**src/rtl/matriz_serializador_resultado.sv**
```systemverilog
// Serializes the packed N x N add/subtract result matrix, one element per
// valid/ready transfer. Each 9-bit element is saturated to signed 8 bits
// before it leaves the block. A sticky flag records any clipping.
module matriz_serializador_resultado #(
   parameter int N = 3
) (
   input  logic                 clk,
   input  logic                 reset,
   input  logic                 start,
   input  logic [N*N*9-1:0]     matriz_resultado,
   output logic [7:0]           saida_dado,
   output logic [7:0]           saida_indice,
   output logic                 saida_valida,
   input  logic                 saida_pronta,
   output logic                 ultimo,
   output logic                 ocupado,
   output logic                 concluido,
   output logic                 saturou
);

   localparam int DATA_W = 9;
   localparam int TOTAL  = N * N;
   localparam int IDX_W  = (TOTAL > 1) ? $clog2(TOTAL) : 1;
   localparam logic [7:0] ULTIMO_IDX = 8'(TOTAL - 1);

   typedef enum logic {
      OCIOSO,
      ENVIANDO
   } estado_t;

   estado_t estado, estado_prox;

   logic signed [DATA_W-1:0] elementos_p0 [TOTAL];
   logic [7:0]               indice;
   logic [IDX_W-1:0]         indice_arr;
   logic signed [DATA_W-1:0] elem;
   logic                     handshake;

   // Clamp a signed 9-bit result into the signed 8-bit storage range.
   function automatic logic [7:0] saturar(input logic signed [DATA_W-1:0] r);
      if (r > 9'sd127)
         return 8'h7F;
      else if (r < -9'sd128)
         return 8'h80;
      else
         return r[7:0];
   endfunction

   // True when saturar would change the value.
   function automatic logic clipou(input logic signed [DATA_W-1:0] r);
      return (r > 9'sd127) || (r < -9'sd128);
   endfunction

   assign indice_arr   = indice[IDX_W-1:0];
   assign elem         = elementos_p0[indice_arr];
   assign saida_valida = (estado == ENVIANDO);
   assign ocupado      = saida_valida;
   assign ultimo       = saida_valida && (indice == ULTIMO_IDX);
   assign saida_indice = indice;
   assign saida_dado   = saturar(elem);
   assign handshake    = saida_valida && saida_pronta;

   // State register.
   always_ff @(posedge clk or posedge reset) begin
      if (reset)
         estado <= OCIOSO;
      else
         estado <= estado_prox;
   end

   // Next-state logic: capture on start when idle, leave after the final handshake.
   always_comb begin
      estado_prox = estado;
      case (estado)
         OCIOSO:   if (start) estado_prox = ENVIANDO;
         ENVIANDO: if (handshake && (indice == ULTIMO_IDX)) estado_prox = OCIOSO;
         default:  estado_prox = OCIOSO;
      endcase
   end

   // Capture register, element index, sticky clip flag and completion pulse.
   always_ff @(posedge clk or posedge reset) begin
      if (reset) begin
         for (int i = 0; i < TOTAL; i++)
            elementos_p0[i] <= '0;
         indice    <= '0;
         saturou   <= 1'b0;
         concluido <= 1'b0;
      end else begin
         concluido <= 1'b0;
         if ((estado == OCIOSO) && start) begin
            for (int i = 0; i < TOTAL; i++)
               elementos_p0[i] <= matriz_resultado[i*DATA_W +: DATA_W];
            indice  <= '0;
            saturou <= 1'b0;
         end else if (handshake) begin
            if (clipou(elem))
               saturou <= 1'b1;
            if (indice == ULTIMO_IDX)
               concluido <= 1'b1;
            else
               indice <= indice + 8'd1;
         end
      end
   end

endmodule

```
**config.mk**
```make
export PLATFORM = ihp-sg13g2
export DESIGN_NAME = matriz_serializador_resultado
export DESIGN_NICKNAME = d
export VERILOG_FILES = /design/src/rtl/matriz_serializador_resultado.sv
export SDC_FILE = /design/constraint.sdc
export NUM_CORES = 1
export LEC_CHECK = 0
export BUFFER_PORTS_ARGS = -buffer_cell sg13g2_buf_4
export CAP_MARGIN = 20
export CORE_MARGIN = 18
export CORE_UTILIZATION = 49
export DETAILED_ROUTE_END_ITERATION = 8
export GPL_TIMING_DRIVEN = 0
export PLACE_DENSITY = 0.78
export SKIP_CTS_REPAIR_TIMING = 1
export SLEW_MARGIN = 20
export SYNTH_ARGS = -nofsm -noshare
export SYNTH_HDL_FRONTEND = slang
export SYNTH_SLANG_ARGS = --single-unit
```
**constraint.sdc**
```tcl
create_clock -name clk -period 2 [get_ports clk]
set_input_delay 0.2 -clock clk [delete_from_list [all_inputs] [get_ports clk]]
set_output_delay 0.2 -clock clk [all_outputs]
set_load 0.01 [all_outputs]
```
==> results.sh, run 1 <==
export IMPL_run_status="complete, but fails checks"
export IMPL_failed_checks="fanout limit"
export IMPL_setup_viol=0
export IMPL_synth_seq_cells=92
export IMPL_rr_startpoint="ocupado$_DFF_PP0_"
export IMPL_die_h_um=162.8
export IMPL_finalMaxSlewViolations=0
export IMPL_synth_avg_cell_area_um2=24.24
export IMPL_cp_endpoint="saida_dado[3]"
export IMPL_antenna_cells=0
export IMPL_cap_violations=0
export IMPL_yosys_warnings=1
export IMPL_wl_per_cell_um=33.64
export IMPL_rr_endpoint="saida_indice[6]$_DFFE_PP0P_"
export IMPL_grt_max_degree=17
export IMPL_crit_start="saida_indice[2]$_DFFE_PP0P_"
export IMPL_via_count=2974
export IMPL_stdcell_count=486
export IMPL_slew_headroom_pct=86.58
export IMPL_post_place_cells=463
export IMPL_cts_tree="built"
export IMPL_seq_area_frac_synth_pct=57.21
export IMPL_gp_congestion=0.5196
export IMPL_synth_nets=410
export IMPL_syn_inst=325
export IMPL_power_density_nw_per_um2=782.5
export IMPL_grt_overflow=0
export IMPL_initial_core_util_pct=50.03
export IMPL_hpwl_mm=13.12
export IMPL_wirelength_mm=16.35
export IMPL_hp_class="input port to flop"
export IMPL_io_buffers=105
export IMPL_ant_nets=0
export IMPL_fmax_mhz=511.8
export IMPL_p_leak_nw=437.6
export IMPL_cts_buffers_inserted=17
export IMPL_worstSetupEndpointType="output pin"
export IMPL_cpMostUsedCell="buf_8"
export IMPL_cts_buffer_depth=2
export IMPL_finalCriticalPeriod_ns=1.954
export IMPL_coreArea_um2=15750
export IMPL_area_delta_synth_final_pct=29.16
export IMPL_grt_usage_pct=8.530
export IMPL_critPathRequiredTime_ns=1.80
export IMPL_tap_cells=0
export IMPL_max_slew_worst_pin_slew_ns=0.3364
export IMPL_synth_cell_types=29
export IMPL_ff2ff_setup_slack_ns=0.46
export IMPL_syn_area_um2=7878
export IMPL_timing_final_crit_share_pct=97.69
export IMPL_cp_cell_sequence="buf_16, buf_8, buf_8, buf_8, buf_8, mux4_1, a22oi_1, o21ai_1, nor2_2, a21oi_2, buf_8"
export IMPL_dr_first_iter_drc_count=132
export IMPL_die_w_um=162.8
export IMPL_root_buffer="buf_4"
export IMPL_path_class="flop to output pin"
export IMPL_cp_slowest_stage_delay_ns=0.21
export IMPL_cts_sinks=92
export IMPL_skew_ns=0.002912
export IMPL_cp_slowest_cell="dfrbpq_2"
export IMPL_vias_per_cell=6.119
export IMPL_dieArea_um2=26500
export IMPL_io_pins=106
export IMPL_drtPass1Iterations=4
export IMPL_clock_latency_ns=0.33
export IMPL_reg2regPathDepth=8
export IMPL_grt_pass1_vias=3301
export IMPL_startpoint_type="flop"
export IMPL_nets=569
export IMPL_crit_arrival_ns=1.75
export IMPL_core_rowCount=33
export IMPL_hold_viol_final=0
export IMPL_drc_errors=0
export IMPL_drive_gt1_share_pct=29.22
export IMPL_p_total_mw=7.962
export IMPL_path_clk_slew_ns=0.03
export IMPL_crit_fanout=8
export IMPL_grt_antenna_before_repair=0
export IMPL_ir_drop_mv=12.95
export IMPL_grt_pass1_wl_mm=24.53
export IMPL_drv_fanout=1
export IMPL_cts_htree_levels=4
-- final cells by class --
type                       count  area [um^2]
clock buffer                  17        391.9
timing repair buffer         140         1862
sequential                    92         4511
clock inverter                 4        21.77
buffer                        21        312.1
fill                         725         5572
multi-input combinational    198         3001
inverter                      14        76.20
-- routing by layer --
metal	vias up	routed length, um	share of wire, %	track usage, %
Metal1	1567	-	-	-
Metal2	1368	8747	54	21.31
Metal3	39	7382	45	13.67
Metal4	0	218	1.3	0
Metal5	-	0	0	0
-- cells in the final DEF, fill, tap and decap left out, drive strengths merged, types with 2 or more instances in the layout --
master and count:
a21oi 8, nand2 20, mux2 78, a22oi 7, or2 3, nand2b 2
nor3 3, and2 3, or3 4, nand4 3, buf 177, nor2 18
inv 18, dfrbpq 92, xor2 2, o21ai 18, mux4 16, xnor2 5
nor2b 4
-- cell usage after synthesis --
library cell | n | share of area [%]
dfrbpq_1 | 92 | 57
mux2_1 | 78 | 18
nand2_1 | 19 | 1.8
nor2_1 | 18 | 1.7
o21ai_1 | 18 | 2.1
mux4_1 | 16 | 7.7
inv_1 | 14 | 0.97
buf_1 | 11 | 1.0
a21oi_1 | 8 | 0.92
a22oi_1 | 7 | 0.96
xnor2_1 | 5 | 0.92
nor2b_1 | 4 | 0.46
or3_1 | 4 | 0.64
and2_1 | 3 | 0.35
buf_4 | 3 | 0.55
buf_8 | 3 | 0.90
nand4_1 | 3 | 0.41
or2_1 | 3 | 0.35
buf_16 | 2 | 1.2
buf_2 | 2 | 0.23
nand2b_1 | 2 | 0.23
nor3_1 | 2 | 0.23
xor2_1 | 2 | 0.37
a21o_1 | 1 | 0.16
and4_1 | 1 | 0.18
nand2_2 | 1 | 0.14
nand3_1 | 1 | 0.12
nor3_2 | 1 | 0.21
nor4_1 | 1 | 0.14
-- flip-flops by register name, indices dropped and copies added (netlist names) --
register and flops:
saturou 1, concluido 1, saida_indice 8, ocupado 1, elementos_p0 81
-- worst max-delay path, delay by kind of cell, from the launching register on --
kind	cells	cell delay [ns]
buffers and inverters	6	0.54
AOI/OAI and AO/OA	3	0.41
muxes	1	0.16
DFF	1	0.21
and+or+nand+nor	1	0.11
-- power by group --
group	total, mW	internal (mW)	switching, mW
registers	3.98	3.67	0.306
clock network	1.05	0.609	0.441
logic	2.93	1.76	1.17
total	7.96	6.04	1.92
-- through the flow --
stage / hold slack (ns) / setup WS [ns] / setup TNS [ns] / utilization [%] / instance area, um^2
after CTS: 0.01411 / -0.5567 / -2.671 / 63.86 / 10060
final: 0.03104 / 0.04616 / 0 / 64.62 / 10180
after global placement: 0.2932 / -0.5757 / -50.82 / 59.71 / 9402
after global routing: 0.007692 / -0.03338 / -0.03338 / 64.62 / 10180
after detailed placement: 0.3013 / -0.1384 / -0.4599 / 61.23 / 9642
after floorplan: 0.2769 / 0.003945 / 0 / - / 7878
-- worst min-delay path by stage --
stage / from / to / slack [ns] / cells after the start
after floorplan: elementos_p0[8]$_DFFE_PP0P_ / elementos_p0[8]$_DFFE_PP0P_ / 0.28 / 2
after global placement: elementos_p0[8]$_DFFE_PP0P_ / elementos_p0[8]$_DFFE_PP0P_ / 0.29 / 2
after detailed placement: elementos_p0[3]$_DFFE_PP0P_ / elementos_p0[3]$_DFFE_PP0P_ / 0.30 / 2
after CTS: matriz_resultado[76] / elementos_p0[4]$_DFFE_PP0P_ / 0.01 / 3
after global routing: matriz_resultado[73] / elementos_p0[1]$_DFFE_PP0P_ / 0.008 / 3
final: matriz_resultado[80] / elementos_p0[8]$_DFFE_PP0P_ / 0.03 / 3
-- kinds of logic after synthesis --
group,Yosys count,synth area share [%]
AO/OA/AOI/OAI,34,4.119
XOR/XNOR,7,1.290
buffers and inverters,35,4.814
flip-flops,92,57.21
multiplexers,94,25.70
AND/OR/NAND/NOR,63,6.863
No activity file was read; power rests on OpenSTA's default activity.
==> run 2: changes to the inputs <==
ABC_AREA = 1   (was unset)
CORE_UTILIZATION = 40   (was 49)
PLACE_DENSITY = 0.65   (was 0.78)
==> run 2 against run 1 <==
The flow still finishes with violations (fanout limit). Critical path type unchanged. Sequential share of layout area decreased by 2.3 points. Combinational power decreased by 17%. Count of clock-buffer cells in the layout unchanged. Flip-flop and latch count unchanged. Area after synthesis increased by 1.5%. Critical endpoint is now saida_dado[4].
==> results.sh, run 2 <==
export IMPL_syn_area_um2=8000
export IMPL_synth_cell_types=23
export IMPL_synth_avg_cell_area_um2=18.14
export IMPL_ff2ff_setup_slack_ns=0.52
export IMPL_grt_pass1_vias=3958
export IMPL_grt_antenna_before_repair=0
export IMPL_p_comb_share_pct=30.0
export IMPL_ant_nets=0
export IMPL_path_class="flop to output pin"
export IMPL_grt_max_degree=17
export IMPL_synth_area_leader_cell="dfrbpq_1"
export IMPL_gp_congestion=0.5002
export IMPL_layout_common_cells="buf_4 (112), dfrbpq_1 (91), nand2_1 (79)"
export IMPL_dr_wl_metal4_um=244
export IMPL_fmax_mhz=527.5
export IMPL_synth_nets=526
export IMPL_failed_checks="fanout limit"
export IMPL_cts_sinks=92
export IMPL_skew_ns=0.005515
export IMPL_swShare_pct=25.45
export IMPL_synth_seq_cells=92
export IMPL_cts_tree="built"
export IMPL_crit_arrival_ns=1.70
export IMPL_syn_inst=441
export IMPL_clock_latency_ns=0.30
export IMPL_power_density_nw_per_um2=753.7
export IMPL_nets=694
export IMPL_switchingPower_mw=2.059
export IMPL_drive_gt1_share_pct=26.68
export IMPL_synth_flop_cell="dfrbpq_1"
export IMPL_drv_fanout=1
export IMPL_final_common_cell="buf_4"
export IMPL_path_clk_slew_ns=0.03
export IMPL_die_w_um=177.4
export IMPL_yosys_warnings=1
export IMPL_io_pins=106
export IMPL_hold_viol_final=0
export IMPL_io_buffers=105
export IMPL_run_status="complete, but fails checks"
export IMPL_critPathRequiredTime_ns=1.80
export IMPL_area_delta_synth_final_pct=34.18
export IMPL_cp_slowest_stage_delay_ns=0.19
export IMPL_dr_wl_metal3_mm=8.473
export IMPL_cp_endpoint="saida_dado[4]"
export IMPL_dieArea_um2=31480
export IMPL_synth_area_leaders="dfrbpq_1 (56%), mux2_1 (15%), nand2_1 (7.2%)"
export IMPL_cts_buffers_inserted=17
export IMPL_cp_cell_sequence="buf_8, nor2_2, buf_2, inv_4, nor3_2, buf_2, nand2_1, nand2_1, nand2_2, a21oi_1, buf_4"
export IMPL_synthTopCellsByCount="dfrbpq_1 (92), nand2_1 (79), mux2_1 (64)"
export IMPL_core_rowCount=37
export IMPL_drc_errors=0
export IMPL_grt_overflow=0
export IMPL_cts_htree_levels=4
export IMPL_vias_per_cell=5.856
export IMPL_reg2regPathDepth=13
export IMPL_coreArea_um2=19740
export IMPL_initial_core_util_pct=40.53
export IMPL_finalCriticalPeriod_ns=1.896
export IMPL_via_count=3578
export IMPL_tap_cells=0
export IMPL_max_slew_worst_pin_slew_ns=0.2649
export IMPL_rsz0062_at_grt="false"
export IMPL_clkPwrFrac_pct=21.8
export IMPL_die_h_um=177.4
export IMPL_regMostFlops="elementos_p0"
export IMPL_wl_per_cell_um=29.65
export IMPL_crit_start="saida_indice[0]$_DFFE_PP0P_"
export IMPL_crit_fanout=8
export IMPL_wirelength_mm=18.12
export IMPL_dr_first_iter_drc_count=164
export IMPL_cts_buffer_depth=2
export IMPL_slew_headroom_pct=89.44
export IMPL_rr_endpoint="saturou$_DFFE_PP0P_"
export IMPL_metal2_length_mm=9.398
export IMPL_cp_slowest_cell="dfrbpq_1"
export IMPL_rr_startpoint="saida_indice[0]$_DFFE_PP0P_"
export IMPL_root_buffer="buf_8"
export IMPL_antenna_cells=0
export IMPL_drtPass1Iterations=4
export IMPL_timing_final_crit_share_pct=94.78
export IMPL_synth_top_area_share_pct=56.34
export IMPL_sequentialPowerShare_pct=48.2
export IMPL_p_total_mw=8.090
export IMPL_ir_drop_mv=8.418
export IMPL_internal_power_mw=6.030
export IMPL_p_leak_nw=643.9
export IMPL_fillCellCount=1083
export IMPL_hp_class="input port to flop"
export IMPL_cap_violations=0
export IMPL_largest_reg_flops=81
export IMPL_startpoint_type="flop"
export IMPL_fin_tns_setup_ns=0
export IMPL_grt_pass1_wl_mm=27.32
export IMPL_setup_viol=0
export IMPL_hpwl_mm=14.52
export IMPL_synth_most_common_cell="dfrbpq_1"
export IMPL_seq_area_frac_synth_pct=56.34
export IMPL_worstSetupEndpointType="output pin"
export IMPL_finalMaxSlewViolations=0
export IMPL_grt_usage_pct=7.952
-- run 2: changes by cell type in the layout (fill, tap and decap cells not counted), sizes merged, moves of 4 or more --
| cell | before | now |
|---|---|---|
| mux2 | 78 | 64 |
| nand2 | 20 | 82 |
| a21oi | 8 | 29 |
| xnor2 | 5 | 1 |
| inv | 18 | 37 |
| mux4 | 16 | 0 |
| buf | 177 | 191 |
| nor2 | 18 | 28 |
| nor3 | 3 | 9 |
| or3 | 4 | 0 |
| o21ai | 18 | 41 |
| nand3 | 1 | 24 |
-- run 2: critical path, delay by kind of cell, from the launching register on --
family	cells	cell delay, ns
AO/OA/AOI/OAI	1	0.15
buffers and inverters	5	0.60
flip-flops	1	0.19
AND/OR/NAND/NOR	5	0.45
-- run 2: final cells by class --
class / instances / area [um^2] / area share (%)
timing repair buffer: 150 / 1932 / 18.00
clock inverter: 4 / 21.77 / 0.2028
clock buffer: 17 / 749.3 / 6.981
inverter: 33 / 196.0 / 1.826
buffer: 24 / 225.0 / 2.096
multi-input combinational: 291 / 3101 / 28.89
sequential: 92 / 4509 / 42.00
-- run 2: through the flow --
stage	cells	cell area [um^2]	util, %	setup WS, ns	hold slack [ns]
floorplan	441	8000	-	0.003945	0.2791
global placement	546	9524	48.25	-0.6730	0.2904
detailed placement	587	9821	49.76	-0.05749	0.2880
CTS	608	10590	53.67	-0.3877	0.06035
global route	611	10730	54.38	0.001617	0.04694
finish	611	10730	54.38	0.1044	0.07112
-- run 2: worst min-delay path by stage --
stage / startpoint / to / slack, ns / depth (start not counted)
floorplan: elementos_p0[16]$_DFFE_PP0P_ / elementos_p0[16]$_DFFE_PP0P_ / 0.28 / 2
global placement: saturou$_DFFE_PP0P_ / saturou$_DFFE_PP0P_ / 0.29 / 2
CTS: saida_pronta / concluido$_DFF_PP0_ / 0.06 / 2
detailed placement: saturou$_DFFE_PP0P_ / saturou$_DFFE_PP0P_ / 0.29 / 2
finish: saida_pronta / concluido$_DFF_PP0_ / 0.07 / 2
global route: saida_pronta / concluido$_DFF_PP0_ / 0.05 / 2
-- run 2: layer usage --
layer / vias up / global-route usage [%] / share of wire [%]
Metal4: 0 / 0 / 1.3
Metal1: 1898 / - / -
Metal3: 44 / 13.09 / 47
Metal2: 1636 / 19.40 / 52
Metal5: - / 0 / 0
-- run 2: power by group through the flow --
stage                     Combinational (mW)  Sequential, mW  Clock [mW]
after global routing                    2.66            3.98        1.86
after floorplan                         1.35            3.84           0
final                                   2.42            3.90        1.77
after detailed placement                2.26            3.92           0
after global placement                  2.16            3.93           0
after CTS                               2.28            3.90        1.79
-- run 2: cell families (layout without fill, tap and decap cells) --
| kind of cell | count (synthesis) | count (layout) | share of synthesized area [%] |
|---|---|---|---|
| AO/OA/AOI/OAI | 76 | 76 | 8.752 |
| buffers and inverters | 58 | 228 | 5.239 |
| XOR/XNOR | 1 | 1 | 0.1815 |
| multiplexers | 64 | 64 | 14.52 |
| AND/OR/NAND/NOR | 150 | 150 | 14.97 |
| flip-flops | 92 | 92 | 56.34 |
==> run 3: changes to the inputs <==
CELL_PAD_IN_SITES_DETAIL_PLACEMENT = 0   (was unset)
CELL_PAD_IN_SITES_GLOBAL_PLACEMENT = 1   (was unset)
CORE_UTILIZATION = 39   (was 40)
PLACE_DENSITY = unset   (was 0.65)
PLACE_DENSITY_LB_ADDON = 0.1   (was unset)
clock period = 1.55 ns   (was 2 ns; I/O delays follow)
==> run 3 against run 2 <==
The flow finishes with violations (fanout limit, setup timing). Cell count rose by 4.1%. Power rose by 38%. Sequential power rose by 30%. Setup slack got worse by 0.20 ns. Combinational power rose by 59%. Clock power rose by 29%. Clock skew fell by 0.0013 ns. Die area rose by 2.0%.
==> results.sh, run 3 (synthesized netlist as in run 2, its figures left out) <==
export IMPL_io_pins=106
export IMPL_regMostFlops="elementos_p0"
export IMPL_largest_reg_flops=81
export IMPL_hp_class="input port to flop"
export IMPL_clock_latency_ns=0.29
export IMPL_root_buffer="buf_8"
export IMPL_dr_wl_metal3_mm=9.316
export IMPL_drtPass1Iterations=4
export IMPL_drive_gt1_share_pct=29.40
export IMPL_crit_arrival_ns=1.49
export IMPL_tap_cells=0
export IMPL_nets=719
export IMPL_hold_slack_ns=0.02366
export IMPL_io_buffers=105
export IMPL_antenna_cells=0
export IMPL_failed_checks="fanout limit, setup timing"
export IMPL_coreArea_um2=19940
export IMPL_grt_usage_pct=8.112
export IMPL_crit_start="saida_indice[2]$_DFFE_PP0P_"
export IMPL_run_status="complete, but fails checks"
export IMPL_via_count=3602
export IMPL_metal2_length_mm=9.593
export IMPL_startpoint_type="flop"
export IMPL_setup_viol=7
export IMPL_cp_endpoint="saida_dado[6]"
export IMPL_ff2ff_setup_slack_ns=0.14
export IMPL_worstSetupEndpointType="output pin"
export IMPL_ir_drop_mv=13.36
export IMPL_die_h_um=179.2
export IMPL_cts_buffer_depth=2
export IMPL_grt_max_degree=17
export IMPL_cts_tree="built"
export IMPL_hpwl_mm=14.98
export IMPL_rr_endpoint="elementos_p0[19]$_DFFE_PP0P_"
export IMPL_drv_fanout=1
export IMPL_core_rowCount=37
export IMPL_max_slew_worst_pin_slew_ns=0.2758
export IMPL_area_delta_synth_final_pct=41.14
export IMPL_gp_congestion=0.5057
export IMPL_rr_startpoint="ocupado$_DFF_PP0_"
export IMPL_layout_common_cells="buf_4 (106), dfrbpq_1 (89), nand2_1 (77)"
export IMPL_place_ws_ns=-0.3045
export IMPL_path_clk_slew_ns=0.03
export IMPL_timing_final_crit_share_pct=106.3
export IMPL_final_common_cell="buf_4"
export IMPL_clkPwrFrac_pct=20.4
export IMPL_hold_viol_final=0
export IMPL_critPathRequiredTime_ns=1.39
export IMPL_dr_wl_metal4_um=114
export IMPL_fmax_mhz=606.6
export IMPL_finalWorstSetupSlack_ns=-0.09840
export IMPL_finalMaxSlewViolations=0
export IMPL_vias_per_cell=5.664
export IMPL_sequentialPowerShare_pct=45.3
export IMPL_design_area_um2=11290
export IMPL_finalCriticalPeriod_ns=1.648
export IMPL_ant_nets=0
export IMPL_cts_htree_levels=4
export IMPL_slew_headroom_pct=89.00
export IMPL_grt_overflow=0
export IMPL_fin_tns_setup_ns=-0.5572
export IMPL_grt_antenna_before_repair=0
export IMPL_switchingPower_mw=2.870
export IMPL_p_leak_nw=635.5
export IMPL_reg2regPathDepth=6
export IMPL_cap_violations=0
export IMPL_path_class="flop to output pin"
export IMPL_drc_errors=0
export IMPL_initial_core_util_pct=40.12
export IMPL_crit_fanout=7
export IMPL_grt_pass1_vias=3947
export IMPL_dieArea_um2=32120
export IMPL_dr_first_iter_drc_count=155
export IMPL_power_density_nw_per_um2=990.2
export IMPL_skew_ns=0.004231
export IMPL_internal_power_mw=8.310
export IMPL_wl_per_cell_um=29.91
export IMPL_dpl_cell_area_um2=9830
export IMPL_rsz0062_at_grt="true"
export IMPL_die_w_um=179.2
export IMPL_cts_buffers_inserted=17
export IMPL_swShare_pct=25.67
export IMPL_cts_sinks=92
export IMPL_p_comb_share_pct=34.3
export IMPL_wirelength_mm=19.02
export IMPL_grt_pass1_wl_mm=28.12
[run 3: changes by cell type in the layout (fill, tap and decap cells not counted), sizes merged]
cell | previous run | this run
buf | 191 | 216
[run 3: worst min path at each step]
stage	start	end	slack (ns)	cells past startpoint
6_report	matriz_resultado[29]	elementos_p0[47]$_DFFE_PP0P_	0.02	3
5_1_grt	matriz_resultado[29]	elementos_p0[47]$_DFFE_PP0P_	0.003	3
4_1_cts	matriz_resultado[29]	elementos_p0[47]$_DFFE_PP0P_	0.01	3
3_5_place_dp	elementos_p0[45]$_DFFE_PP0P_	elementos_p0[45]$_DFFE_PP0P_	0.30	2
3_3_place_gp	saturou$_DFFE_PP0P_	saturou$_DFFE_PP0P_	0.29	2
2_1_floorplan	matriz_resultado[72]	elementos_p0[0]$_DFFE_PP0P_	0.25	2
[run 3: critical path: stages (launching register included)]
cell      delay, ns
dfrbpq_2       0.23
inv_4          0.05
buf_8          0.08
buf_16         0.07
buf_16         0.07
buf_16         0.07
o21ai_1        0.17
o21ai_1        0.11
nor2_1         0.07
a22oi_1        0.08
a21oi_2        0.11
buf_8          0.10
[run 3: area by class of cell]
type	instances	area, um^2
Fill cell	1078	8647
Sequential cell	92	4512
Multi-Input combinational cell	291	3148
Timing Repair Buffer	176	2350
Clock buffer	17	749.3
Buffer	23	301.2
Inverter	33	208.7
Clock inverter	4	21.77
[run 3: power by group through the flow]
stage	clock (mW)	combinational (mW)	sequential, mW
detailed placement	0	2.98	5.06
global placement	0	2.84	5.06
global route	2.39	4.17	5.15
floorplan	0	1.75	4.95
CTS	2.30	3.00	5.04
finish	2.28	3.84	5.06
[run 3: through the flow]
stage	cells	total power, mW	utilization [%]
after floorplan	441	6.694	-
after global placement	546	7.902	47.78
after detailed placement	588	8.040	49.30
after CTS	609	10.34	53.17
after global routing	636	11.71	56.63
final	636	11.18	56.63
[run 3: routing by layer]
| metal | global-route usage, % | part of all wire, % |
|---|---|---|
| Metal2 | 18.58 | 50 |
| Metal3 | 14.20 | 49 |
| Metal4 | 0.08460 | 0.60 |
| Metal5 | 0 | 0 |
